### src/rtl/alu_pkg.sv
// Shared types and constants for the ALU command sequencer.
// Opcodes, FSM states and the command bundle carried through the FIFO.
package alu_pkg;

  typedef enum logic [3:0] {
    OP_ADD  = 4'd0,
    OP_INC  = 4'd1,
    OP_SUB  = 4'd2,
    OP_DEC  = 4'd3,
    OP_MUL  = 4'd4,
    OP_DIV  = 4'd5,
    OP_SHL  = 4'd6,
    OP_SHR  = 4'd7,
    OP_INV  = 4'd8,
    OP_AND  = 4'd9,
    OP_OR   = 4'd10,
    OP_NAND = 4'd11,
    OP_NOR  = 4'd12,
    OP_XOR  = 4'd13,
    OP_XNOR = 4'd14,
    OP_BUF  = 4'd15
  } op_t;

  typedef enum logic [1:0] {
    S_IDLE,
    S_ISSUE,
    S_RESULT
  } state_t;

  localparam logic [15:0] DIV_ZERO_RESULT = 16'hFFFF;
  localparam int CMD_W = 20;

  typedef struct packed {
    logic [3:0] op;
    logic [7:0] a;
    logic [7:0] b;
  } cmd_t;

  function automatic logic is_div0(cmd_t c);
    return (c.op == OP_DIV) && (c.b == 8'd0);
  endfunction

endpackage

### src/rtl/sync_fifo.sv
// Single-clock FIFO, power-of-two depth, simultaneous push/pop.
// Push while full and pop while empty are ignored.
module sync_fifo #(
  parameter int WIDTH = 20,
  parameter int DEPTH = 4
) (
  input  logic             clk,
  input  logic             rst_n,
  input  logic             push,
  input  logic [WIDTH-1:0] din,
  input  logic             pop,
  output logic [WIDTH-1:0] dout,
  output logic             full,
  output logic             empty
);

  localparam int AW = $clog2(DEPTH);

  logic [WIDTH-1:0] mem [DEPTH];
  logic [AW-1:0]    wptr;
  logic [AW-1:0]    rptr;
  logic [AW:0]      cnt;
  logic             do_push;
  logic             do_pop;

  assign full    = (cnt == (AW+1)'(DEPTH));
  assign empty   = (cnt == '0);
  assign do_push = push & ~full;
  assign do_pop  = pop & ~empty;
  assign dout    = mem[rptr];

  always_ff @(posedge clk) begin
    if (do_push) mem[wptr] <= din;
  end

  // pointers wrap naturally because DEPTH is a power of two
  always_ff @(posedge clk or negedge rst_n) begin
    if (!rst_n) begin
      wptr <= '0;
      rptr <= '0;
      cnt  <= '0;
    end else begin
      if (do_push) wptr <= wptr + 1'b1;
      if (do_pop)  rptr <= rptr + 1'b1;
      case ({do_push, do_pop})
        2'b10:   cnt <= cnt + 1'b1;
        2'b01:   cnt <= cnt - 1'b1;
        default: cnt <= cnt;
      endcase
    end
  end

endmodule

### src/rtl/alu_cmd_sequencer.sv
// Queues ALU commands, issues each for one cycle to an external ALU,
// and holds the captured result until the consumer accepts it.
module alu_cmd_sequencer
  import alu_pkg::*;
#(
  parameter int DEPTH = 4
) (
  input  logic        clk,
  input  logic        rst_n,
  input  logic        cmd_valid,
  output logic        cmd_ready,
  input  logic [7:0]  cmd_a,
  input  logic [7:0]  cmd_b,
  input  logic [3:0]  cmd_op,
  output logic [7:0]  alu_a,
  output logic [7:0]  alu_b,
  output logic [3:0]  alu_com,
  output logic        alu_en,
  input  logic [15:0] alu_y,
  output logic        res_valid,
  input  logic        res_ready,
  output logic [15:0] res_data,
  output logic [3:0]  res_op,
  output logic        res_err,
  output logic        busy
);

  state_t           state;
  state_t           nstate;
  cmd_t             in_cmd;
  cmd_t             head;
  cmd_t             cur;
  logic [CMD_W-1:0] head_bits;
  logic             pop;
  logic             full;
  logic             empty;

  assign in_cmd = '{op: cmd_op, a: cmd_a, b: cmd_b};
  assign head   = head_bits;

  sync_fifo #(
    .WIDTH(CMD_W),
    .DEPTH(DEPTH)
  ) u_fifo (
    .clk  (clk),
    .rst_n(rst_n),
    .push (cmd_valid),
    .din  (in_cmd),
    .pop  (pop),
    .dout (head_bits),
    .full (full),
    .empty(empty)
  );

  assign cmd_ready = ~full;
  assign busy      = ~empty | (state != S_IDLE);
  assign alu_a     = cur.a;
  assign alu_b     = cur.b;
  assign alu_com   = cur.op;

  always_comb begin
    nstate    = state;
    pop       = 1'b0;
    alu_en    = 1'b0;
    res_valid = 1'b0;
    unique case (state)
      S_IDLE: begin
        if (!empty) begin
          pop    = 1'b1;
          nstate = S_ISSUE;
        end
      end
      S_ISSUE: begin
        // a divide by zero never reaches the ALU bus
        alu_en = ~is_div0(cur);
        nstate = S_RESULT;
      end
      S_RESULT: begin
        res_valid = 1'b1;
        if (res_ready) begin
          if (!empty) begin
            pop    = 1'b1;
            nstate = S_ISSUE;
          end else begin
            nstate = S_IDLE;
          end
        end
      end
      default: nstate = S_IDLE;
    endcase
  end

  always_ff @(posedge clk or negedge rst_n) begin
    if (!rst_n) begin
      state    <= S_IDLE;
      cur      <= '0;
      res_data <= '0;
      res_op   <= '0;
      res_err  <= 1'b0;
    end else begin
      state <= nstate;
      if (pop) cur <= head;
      if (state == S_ISSUE) begin
        res_data <= is_div0(cur) ? DIV_ZERO_RESULT : alu_y;
        res_op   <= cur.op;
        res_err  <= is_div0(cur);
      end
    end
  end

endmodule

### config.mk
export PLATFORM = asap7
export DESIGN_NAME = alu_cmd_sequencer
export DESIGN_NICKNAME = d
export VERILOG_FILES = /design/src/rtl/alu_pkg.sv /design/src/rtl/sync_fifo.sv /design/src/rtl/alu_cmd_sequencer.sv
export SDC_FILE = /design/constraint.sdc
export NUM_CORES = 1
export LEC_CHECK = 0
export BUFFER_PORTS_ARGS = -buffer_cell BUFx2_ASAP7_75t_R
export CAP_MARGIN = 10
export CORE_MARGIN = 2.5
export CORE_UTILIZATION = 59
export CORNER = WC
export DETAILED_ROUTE_END_ITERATION = 8
export GPL_TIMING_DRIVEN = 0
export PLACE_DENSITY = 0.82
export SYNTH_ARGS = -nofsm -noshare
export SYNTH_HDL_FRONTEND = slang
export SYNTH_HIERARCHICAL = 1
export SYNTH_MINIMUM_KEEP_SIZE = 0
export SYNTH_SLANG_ARGS = --single-unit
### constraint.sdc
# times in ps, capacitances in fF
create_clock -name clk -period 754 [get_ports clk]
set_input_delay 75.4 -clock clk [delete_from_list [all_inputs] [get_ports clk]]
set_output_delay 75.4 -clock clk [all_outputs]
set_load 0.5 [all_outputs]
==> metrics, run 1 <==
Netlist cell types=31; setup_tns=0 ps; yosys warns=33; DRC Markers=0; Clk pwr share=0.169; number of diodes=0; largest net degree at the start of global routing=approximately 50; hold endpoint=state[1]; Crit Path Max Fanout=10; routed wire length=approximately 2000 um; Initial Util=0.615; layout cell share with drive strength beyond 1=0.381; slowest cell delay on critical path=126 ps; M3 wire len=between 900 and 1000 um; remaining antenna violation count=0; die height=17.3 um; reg-to-reg critical path endpoint=u_fifo/cnt[2]; DRT iter0 DRCs=175; clock root buffer=BUFx4; kind of critical path=reg2reg; max_slew headroom=0.536; HP Start=res_ready; worst path required time=867 ps; R2R depth=10; GPL Wtd Cong=0.563; Power Total=994 uW; First-pass DRT Iterations=4; synthesis-to-finish area growth=21.7%; slew of the pin with the lowest slew margin=around 150 ps; worst hold stages=4; final hold vios=0; CTS clk-pin slew, worst paths=about 21 ps; max-cap viol count=0; Clock Tree Buf Depth=2; Net Sw Frac=0.327; CP Capture Type=register; #FFs+latches synth=130; sequential share of the synthesized area=0.474; R2R Path Start=u_fifo/cnt[0]; r2r setup slk=around 160 ps; non-filler cells, final=957; die width=17.3 um; Setup Skew=about 7.5 ps; HP Class=in2reg; maximum clock rate=1680 MHz; Synth area leader=DFFHQNx1; Pint=approximately 670 uW; Remaining Overflow, GRT=0; HPWL Detailed=about 1500 um; Syn Area/Cell=around 0.13 sq um; Slowest-stage cell, CP=DFFASRHQNx1; Worst VDD drop=2.75 mV; Finish-stage setup viols=0; CTS H-tree lvls=4; nets=897; post-route minimum period=597 ps; P_leak=1160 nW; placed cell count=885; Logic pwr share=0.479; wire length on M2=755 um; startpoint type of the worst setup path=register; Mapped Cells=around 670; outcome=finished clean; Arr. time, crit path=709 ps; row cnt=44; post-route cell area=108 sq um; most common cell after layout, fill and taps aside=BUFx2; routed len/inst=2.08 um; clock sink total=130; worst path cell trace=AND3x1 > BUFx2 > INVx1 > NAND3x1 > BUFx2 > INVx1 > OR3x1 > OR3x1 > OA211x2 > BUFx6f; Synth top area share=0.262; die area=roughly 300 sq um; CTS tree=done; Clk Latency, worst-skew pair=between 100 and 150 ps; Vias=6,579; ranking of synthesized cells by area=DFFHQNx1 26%, DFFASRHQNx1 21%, AO21x1 10%, NOR2x1 6.1%, OA21x2 4.8%; via density per instance=6.87; Seq pwr share=0.352; mapped cell area=89.1 sq um; Top Ports=85; commonest cells after routing, fill and taps aside=160 x BUFx2, 102 x AO21x1, 93 x INVx1, 80 x DFFHQNx1, 62 x NOR2x1; # resized after CTS=0; Slew Limit Fails=0; gr usage total=0.0800; # port buffers=84; vias in the first global route=6,036; Core ar.=~140 sq um; RSZ-0062 raised after global routing=no; global-route wire length before repair=3080 um; fin crit share=0.791; routed wl M4=230 um; pwr/cell area=9160 nW/um^2; crit path launch=u_fifo/cnt[0]; CTS buffer count=17; placed cell area=99.9 sq um; NetSw=325 uW
worst max-delay path by stage:
stage	endpoint	cells past startpoint
6_report	u_fifo/cnt[2]	10
5_1_grt	u_fifo/cnt[2]	10
4_1_cts	u_fifo/cnt[2]	10
3_5_place_dp	u_fifo/cnt[2]	10
3_3_place_gp	u_fifo/cnt[2]	10
2_1_floorplan	u_fifo/cnt[2]	10
flip-flops by register name, indices dropped and copies added (netlist names):
| register | cells |
|---|---|
| u_fifo/mem | 80 |
| res_data | 16 |
| alu_a | 8 |
| alu_b | 8 |
| alu_com | 4 |
| res_op | 4 |
| u_fifo/cnt | 3 |
| state | 2 |
| u_fifo/rptr | 2 |
| u_fifo/wptr | 2 |
| res_err | 1 |
per-layer routing:
metal	part of all wire	global-route usage
M7	0	0
M6	0	0
M5	0.038	0.0277
M4	0.12	0.0247
M3	0.47	0.153
M2	0.38	0.184
power groups by stage:
stage / registers (mW) / logic, mW / clock network (mW)
after global placement: 0.353 / 0.462 / 0
final: 0.350 / 0.476 / 0.168
after detailed placement: 0.354 / 0.469 / 0
after global routing: 0.354 / 0.499 / 0.175
after floorplan: 0.348 / 0.385 / 0
after CTS: 0.350 / 0.474 / 0.169
worst max-delay path: cells and delay by family (launching register included):
kind	cells	cell delay, ps
AO/OA/AOI/OAI	1	56
flip-flops	1	126
AND/OR/NAND/NOR	4	206
buffers and inverters	5	197
cell type report:
| type | count | area [sq um] |
|---|---|---|
| buffer | 51 | 4.74 |
| clock buffer | 29 | 5.16 |
| clock inverter | 2 | 0.146 |
| fill | 663 | 36.5 |
| inverter | 96 | 4.26 |
| multi-input combinational | 386 | 37.7 |
| sequential | 130 | 42.3 |
| tap | 88 | 2.57 |
| tie | 50 | 2.19 |
| timing repair buffer | 125 | 9.37 |
synth_stat cells:
master / instances
AND5x2: 1
XOR2x2: 1
NAND3x1: 1
INVx1: 93
DFFASRHQNx1: 50
NOR2x1: 62
BUFx2: 33
OA21x2: 42
BUFx3: 4
BUFx5: 2
OR2x2: 2
NAND2x1: 44
BUFx6f: 12
OR3x1: 9
INVx2: 2
AND4x2: 1
AND3x1: 23
DFFHQNx1: 80
NAND2x2: 1
AO22x2: 1
OAI21x1: 1
OA211x2: 25
TIEHIx1: 2
AND4x1: 21
AND2x2: 7
XNOR2x2: 4
AO21x2: 20
AO21x1: 102
AO221x2: 16
AOI21x1: 2
INVx3: 1
cells by family (layout without fill, tap and decap cells):
logic type | after synthesis | count (layout) | synth area share
AO/OA/AOI/OAI | 209 | 209 | 0.238
AND/OR/NAND/NOR | 172 | 172 | 0.176
buffers and inverters | 147 | 303 | 0.101
flip-flops | 130 | 130 | 0.474
XOR/XNOR | 5 | 5 | 0.00900
other | 2 | 50 | 0.000982
per-stage QoR:
stage | setup slack (ps) | hold WS [ps] | util
floorplan | 210 | 47.2 | -
global placement | 172 | 101 | 0.689
detailed placement | 166 | 101 | 0.689
CTS | 160 | 13.7 | 0.744
global route | 142 | 12.0 | 0.748
finish | 157 | 16.6 | 0.748
timing repair:
action                                 in CTS  in global routing
hold buffers                               37                  3
setup buffers                               0                  0
endpoints found under the hold margin      77                 23
Power figures use the tool's default switching activity.
==> run 2, diff against run 1 <==
Settings changed: ABC_AREA set to 1, CORE_UTILIZATION 59 to 53, PLACE_DENSITY 0.82 to 0.78.
Clock period 754 ps to 535 ps, I/O delays scaled along.
==> run 2 against run 1 <==
Register-to-register slack got worse by 100 ps; via count barely moved; first-iteration DRC count is 33% lower; global-route usage shrank 0.25 points; non-clock buffer count grew 22; setup slack worse by 120 ps; die area increased by 7.8%; design area rose by 2.3%; highest routed layer unchanged.
==> metrics, run 2 <==
Crit Path Max Fanout=10 (unchanged); post-route minimum period=497 ps; gr usage total=0.0775 (-0.00251); largest registers=u_fifo/mem x80, res_data x16; Initial Util=0.543 (-0.0718); maximum clock rate=about 2000 MHz; HP Class=in2reg; GPL Wtd Cong=0.583 (+3.5%); worst path required time=482 ps (-385 ps); wire length on M2=788 um (+4.4%); layout cell share with drive strength beyond 1=0.303 (-0.0779); ranking of synthesized cells by area=DFFHQNx1 26%, DFFASRHQNx1 21%, AO21x1 16%, OAI21x1 11%, NAND2x1 4.8%; #FFs+latches synth=130 (unchanged); die height=18.0 um (+3.8%); Commonest cells post-synth=167 x AO21x1, 91 x INVx1, 84 x OAI21x1; Vias=6,578 (-0.015%); final hold vios=0 (unchanged); CTS tree=done; sequential share of the synthesized area=0.476 (+0.00109); Multi-input gate area=37.9 sq um (+0.46%); CTS buffer count=17 (unchanged); most common cell after layout, fill and taps aside=BUFx2; CP Capture Type=output port; routed len/inst=2.08 um (-0.21%); Netlist cell types=22 (-29%); clock sink total=130 (unchanged); routed wl M4=229 um (-0.43%); post-synthesis adder-cell area fraction=0 (unchanged); crit path launch=state[1]; mapped cell area=88.9 sq um (-0.23%); Syn Area/Cell=0.135 sq um (+0.68%); largest family of logic cells by synthesized area=compound AO/OA/AOI/OAI gates; global-route wire length before repair=3180 um (+3.2%); DRC Markers=0 (unchanged); Place WS=-25.0 ps (-191 ps); Clk Latency, worst-skew pair=123 ps (about the same); die width=18.0 um (+3.8%); DRT iter0 DRCs=118 (-33%); Synth top area share=0.262 (+0.000601); setup_tns=0 ps (unchanged); Biggest register=u_fifo/mem; compound-cell area share of the yosys netlist=0.322 (+0.0842); # port buffers=84 (unchanged); CTS H-tree lvls=4 (unchanged); placed cell count=887 (+0.23%); M3 wire len=974 um (+4.6%); vias in the first global route=6,085 (+0.81%); outcome=finished clean; register area=42.3 sq um (unchanged); Setup Skew=7.72 ps (+0.250 ps); Core ar.=164 sq um (+13%); max-cap viol count=0 (unchanged); Arr. time, crit path=443 ps (-266 ps); non-filler cells, final=985 (+2.9%); Top Ports=85 (unchanged); fillers=820 (+24%); Hold Slack=7.37 ps (-9.21 ps); largest net degree at the start of global routing=20 (-61%); simple-gate share of the synthesized area=0.0915 (-0.0849); HPWL Detailed=1480 um (+1.9%); setup ws final=38.3 ps (-119 ps); Finish-stage setup viols=0 (unchanged); R2R Path Start=u_fifo/cnt[0]; routed wire length=2050 um (+2.7%); die area=322 sq um (+7.8%); startpoint type of the worst setup path=register; First-pass DRT Iterations=4 (unchanged); ys flop type=DFFHQNx1; HP Start=cmd_b[5]; Worst VDD drop=3.77 mV (+37%); async set or reset register ratio after synthesis=0.385 (unchanged); synthesis-to-finish area growth=24.8%; Slew Limit Fails=0 (unchanged); clock root buffer=BUFx4; Clock Tree Buf Depth=2 (unchanged); pwr/cell area=13,300 nW/um^2 (+45%); yosys warns=33 (unchanged); slew of the pin with the lowest slew margin=104 ps (-44.5 ps); commonest cells after routing, fill and taps aside=176 x BUFx2, 167 x AO21x1, 90 x INVx1, 84 x OAI21x1, 80 x DFFHQNx1; Mapped Cells=659 (-0.90%); # resized after CTS=0 (unchanged); remaining antenna violation count=0 (unchanged); fin crit share=0.928; kind of critical path=reg2out; CTS clk-pin slew, worst paths=22 ps (about the same); row cnt=47 (+6.8%); xor/xnor share of the synthesized area=0.0126 (+0.00363); max FFs per register=80 (unchanged); via density per instance=6.68 (-2.9%); Synth area leader=DFFHQNx1; P_leak=1150 nW (-0.54%); number of diodes=0 (unchanged); RSZ-0062 raised after global routing=no; count leader, synth=AO21x1; max_slew headroom=0.675 (+0.139); Remaining Overflow, GRT=0 (unchanged); nets=918 (+2.3%)
==> run 2: changes by cell type after synthesis, sizes merged, moves of 6 or more <==
| cell | delta |
|---|---|
| OAI21 | +83 |
| OR3 | -8 |
| AND3 | -23 |
| NOR2 | -30 |
| OA211 | -25 |
| XOR2 | +6 |
| AND4 | -20 |
| AOI21 | +17 |
| AO21 | +45 |
| OA21 | -22 |
| AO221 | -16 |
==> run 2: layout make-up <==
| cell class | instances | area share |
|---|---|---|
| Inverter | 94 | 0.0376 |
| Buffer | 45 | 0.0395 |
| Sequential cell | 130 | 0.381 |
| Multi-Input combinational cell | 387 | 0.342 |
| Tie cell | 50 | 0.0197 |
| Tap cell | 94 | 0.0247 |
| Timing Repair Buffer | 153 | 0.103 |
| Clock buffer | 27 | 0.0495 |
| Clock inverter | 5 | 0.00328 |
==> run 2: per-layer routing <==
layer | track usage | vias to the layer above | share of wire
M7 | 0 | - | 0
M1 | - | 2529 | -
M6 | 0 | 0 | 0
M4 | 0.0223 | 51 | 0.11
M5 | 0.0209 | 0 | 0.027
M2 | 0.179 | 3560 | 0.38
M3 | 0.154 | 438 | 0.48
==> run 2: kinds of logic after synthesis <==
kind of cell,count (synthesis)
buffers and inverters,140
AND/OR/NAND/NOR,90
other,2
AO/OA/AOI/OAI,290
XOR/XNOR,7
flip-flops,130
==> run 2: critical path: stages, from the launching register on <==
cell and delay (ps):
DFFASRHQNx1 104, INVx2 32, NOR2x2 41, INVx2 22
AOI21x1 18, BUFx6f 37, BUFx12f 33, BUFx2 30
==> run 2: repair_timing <==
action	CTS	global route
setup buffers	5	3
hold endpoints to repair	114	2
endpoints found under the setup margin	3	5
hold buffers	58	1
pin swaps	0	1
==> run 2: final timing paths <==
kind | slack (ps) | end | cells past startpoint
max reg2reg | 54 | u_fifo/cnt[1] | 11
min in group asynchronous | 31 | res_op[1] | 5
min reg2reg | 92 | u_fifo/mem[1][0] | 2
max in group asynchronous | 444 | res_data[10] | 5
min | 7 | u_fifo/mem[3][5] | 4
max | 38 | alu_en | 7
==> run 2: where the power goes <==
part	internal (mW)	leakage [nW]	switching (mW)	total [mW]
registers	0.439	373	0.0673	0.506
logic	0.341	660	0.365	0.707
clock network	0.169	118	0.0889	0.258
total	0.949	1150	0.521	1.47
==> run 2: metrics by stage <==
step / util / total power [mW] / instance area, sq um
final: 0.678 / 1.47 / 111
after global routing: 0.678 / 1.52 / 111
after CTS: 0.676 / 1.47 / 111
after detailed placement: 0.613 / 1.20 / 100
after global placement: 0.610 / 1.19 / 99.9
after floorplan: - / 1.07 / 91.0
==> run 3, diff against run 2 <==
Settings changed: CTS_BUF_LIST set to BUFx16f_ASAP7_75t_R.
==> run 3 against run 2 <==
Worst hold slack lost 6.1 ps; clock skew about the same; combinational power is 0.6% lower; largest power group unchanged; clock power increased by 19%; critical path type is now reg2reg; critical endpoint is now u_fifo/cnt[0].
==> metrics, run 3 (same netlist as run 2, synthesis figures left out) <==
post-route cell area=108 sq um (-2.4%); vias in the first global route=5,928 (-2.6%); r2r setup slk=55 ps (about the same); most common cell after layout, fill and taps aside=AO21x1; startpoint type of the worst setup path=register; commonest cells after routing, fill and taps aside=167 x AO21x1, 120 x BUFx2, 92 x INVx1, 84 x OAI21x1, 80 x DFFHQNx1; P_leak=1130 nW (-1.6%); slew of the pin with the lowest slew margin=127 ps (+22.5 ps); clock root buffer=BUFx16f; largest registers=u_fifo/mem x80, res_data x16; max_slew headroom=0.605 (-0.0704); Setup Skew=7.74 ps (+0.0203 ps); R2R depth=10 (-1); number of diodes=0 (unchanged); CP endpoint=u_fifo/cnt[0]; Finish-stage setup viols=0 (unchanged); Arr. time, crit path=527 ps (+84 ps); max-cap viol count=0 (unchanged); Clk Latency, worst-skew pair=83 ps (-40 ps); DRT iter0 DRCs=130 (+10%); # port buffers=84 (unchanged); Power Total=1.52 mW (+3.2%); CTS buffer count=17 (unchanged); RSZ-0062 raised after global routing=no; Remaining Overflow, GRT=0 (unchanged); die area=322 sq um (unchanged); gr usage total=0.0765 (-0.00106); via density per instance=6.86 (+2.7%); Worst VDD drop=4.05 mV (+7.5%); DRC Markers=0 (unchanged); Clock Tree Buf Depth=2 (unchanged); global-route wire length before repair=3120 um (-2.0%); GRT busiest layer=M2; CTS tree=done; worst path required time=582 ps (+100 ps); Slew Limit Fails=0 (unchanged); Crit Path Max Fanout=15 (+5); Top Ports=85 (unchanged); setup ws final=54.9 ps (+16.7 ps); First-pass DRT Iterations=4 (unchanged); outcome=finished clean; GPL Wtd Cong=0.583 (unchanged); kind of critical path=reg2reg; non-filler cells, final=931 (-5.5%); HPWL Detailed=1480 um (unchanged); die width=18.0 um (unchanged); Biggest register=u_fifo/mem; routed wire length=2010 um (-1.6%); placed cell area=100 sq um (unchanged); largest net degree at the start of global routing=20 (unchanged); clock sink total=130 (unchanged); pwr/cell area=14,000 nW/um^2 (+5.7%); HP Class=in2reg; CP Capture Type=register; fin crit share=0.897 (-0.0311); routed len/inst=2.16 um (+4.1%); crit path launch=u_fifo/cnt[1]; layout cell share with drive strength beyond 1=0.256 (-0.0474); M3 GRT Util=0.149 (-0.00488); max FFs per register=80 (unchanged); CTS clk-pin slew, worst paths=16 ps (-6 ps); Finished Core Util=0.662 (-0.0161); reg-to-reg critical path endpoint=u_fifo/cnt[0]; final hold vios=0 (unchanged); Core ar.=164 sq um (unchanged); maximum clock rate=2080 MHz (+3.5%); Vias=6,387 (-2.9%); GR Util M4=0.0295 (+0.00715); nets=864 (-5.9%); R2R Path Start=u_fifo/cnt[1]; remaining antenna violation count=0 (unchanged); die height=18.0 um (unchanged); Place WS=-25.0 ps (unchanged); GR Layer Usage M2=0.172 (-0.00667); post-route minimum period=480 ps (-16.7 ps); row cnt=47 (unchanged); CTS H-tree lvls=4 (unchanged); synthesis-to-finish area growth=21.9%; placed cell count=887 (unchanged); Initial Util=0.543 (unchanged)
[run 3: metrics by stage]
stage	hold WS, ps	TNS (ps)
6_report	1.23	0
5_1_grt	0.326	0
4_1_cts	0.251	0
3_5_place_dp	76.4	-65.6
3_3_place_gp	86.7	-34.5
2_1_floorplan	25.3	0
[run 3: timing repair]
item                                    CTS  global route
gates resized for setup                   0             0
endpoints found under the setup margin    3             5
setup buffers                             5             3
pin swaps                                 0             1
hold buffers                              5             0
endpoints found under the hold margin    19             0
[run 3: worst max-delay path, stage by stage (launching register included)]
cell	delay (ps)
DFFASRHQNx1	106
NAND2x2	31
NOR2x1	23
INVx2	16
NAND2x1	12
AO21x1	35
BUFx3	48
INVx1	33
OAI21x1	35
XOR2x2	52
XOR2x2	50
[run 3: how the worst min path moves through the flow]
stage | slack (ps) | cells past startpoint | to | from
floorplan | 25 | 0 | alu_a[0] | rst_n
global placement | 87 | 3 | res_data[12] | alu_y[12]
detailed placement | 76 | 1 | res_data[5] | rst_n
CTS | 0.3 | 3 | res_data[10] | alu_y[10]
global route | 0.3 | 3 | res_data[4] | alu_y[4]
finish | 1 | 3 | res_data[10] | alu_y[10]
[run 3: report_power, final]
group	total, mW	internal, mW	switching [mW]	leakage [nW]
clock	0.307	0.204	0.103	151
sequential	0.508	0.440	0.0676	373
combinational	0.703	0.337	0.365	609
total	1.52	0.982	0.535	1130
[run 3: final cells by class]
cell class / instances / area (sq um)
buffer: 45 / 4.39
tie: 50 / 2.19
clock inverter: 12 / 0.744
tap: 94 / 2.74
timing repair buffer: 99 / 7.51
sequential: 130 / 42.3
clock buffer: 20 / 6.42
multi-input combinational: 387 / 37.9
inverter: 94 / 4.17
fill: 849 / 55.4
[run 3: metal layers]
metal	routed length, um	vias to the layer above	share of wire
M2	774	3489	0.38
M4	224	57	0.11
M5	57	2	0.028
M1	-	2421	-
M7	0	-	0
M3	954	418	0.47
M6	2	0	0.00099
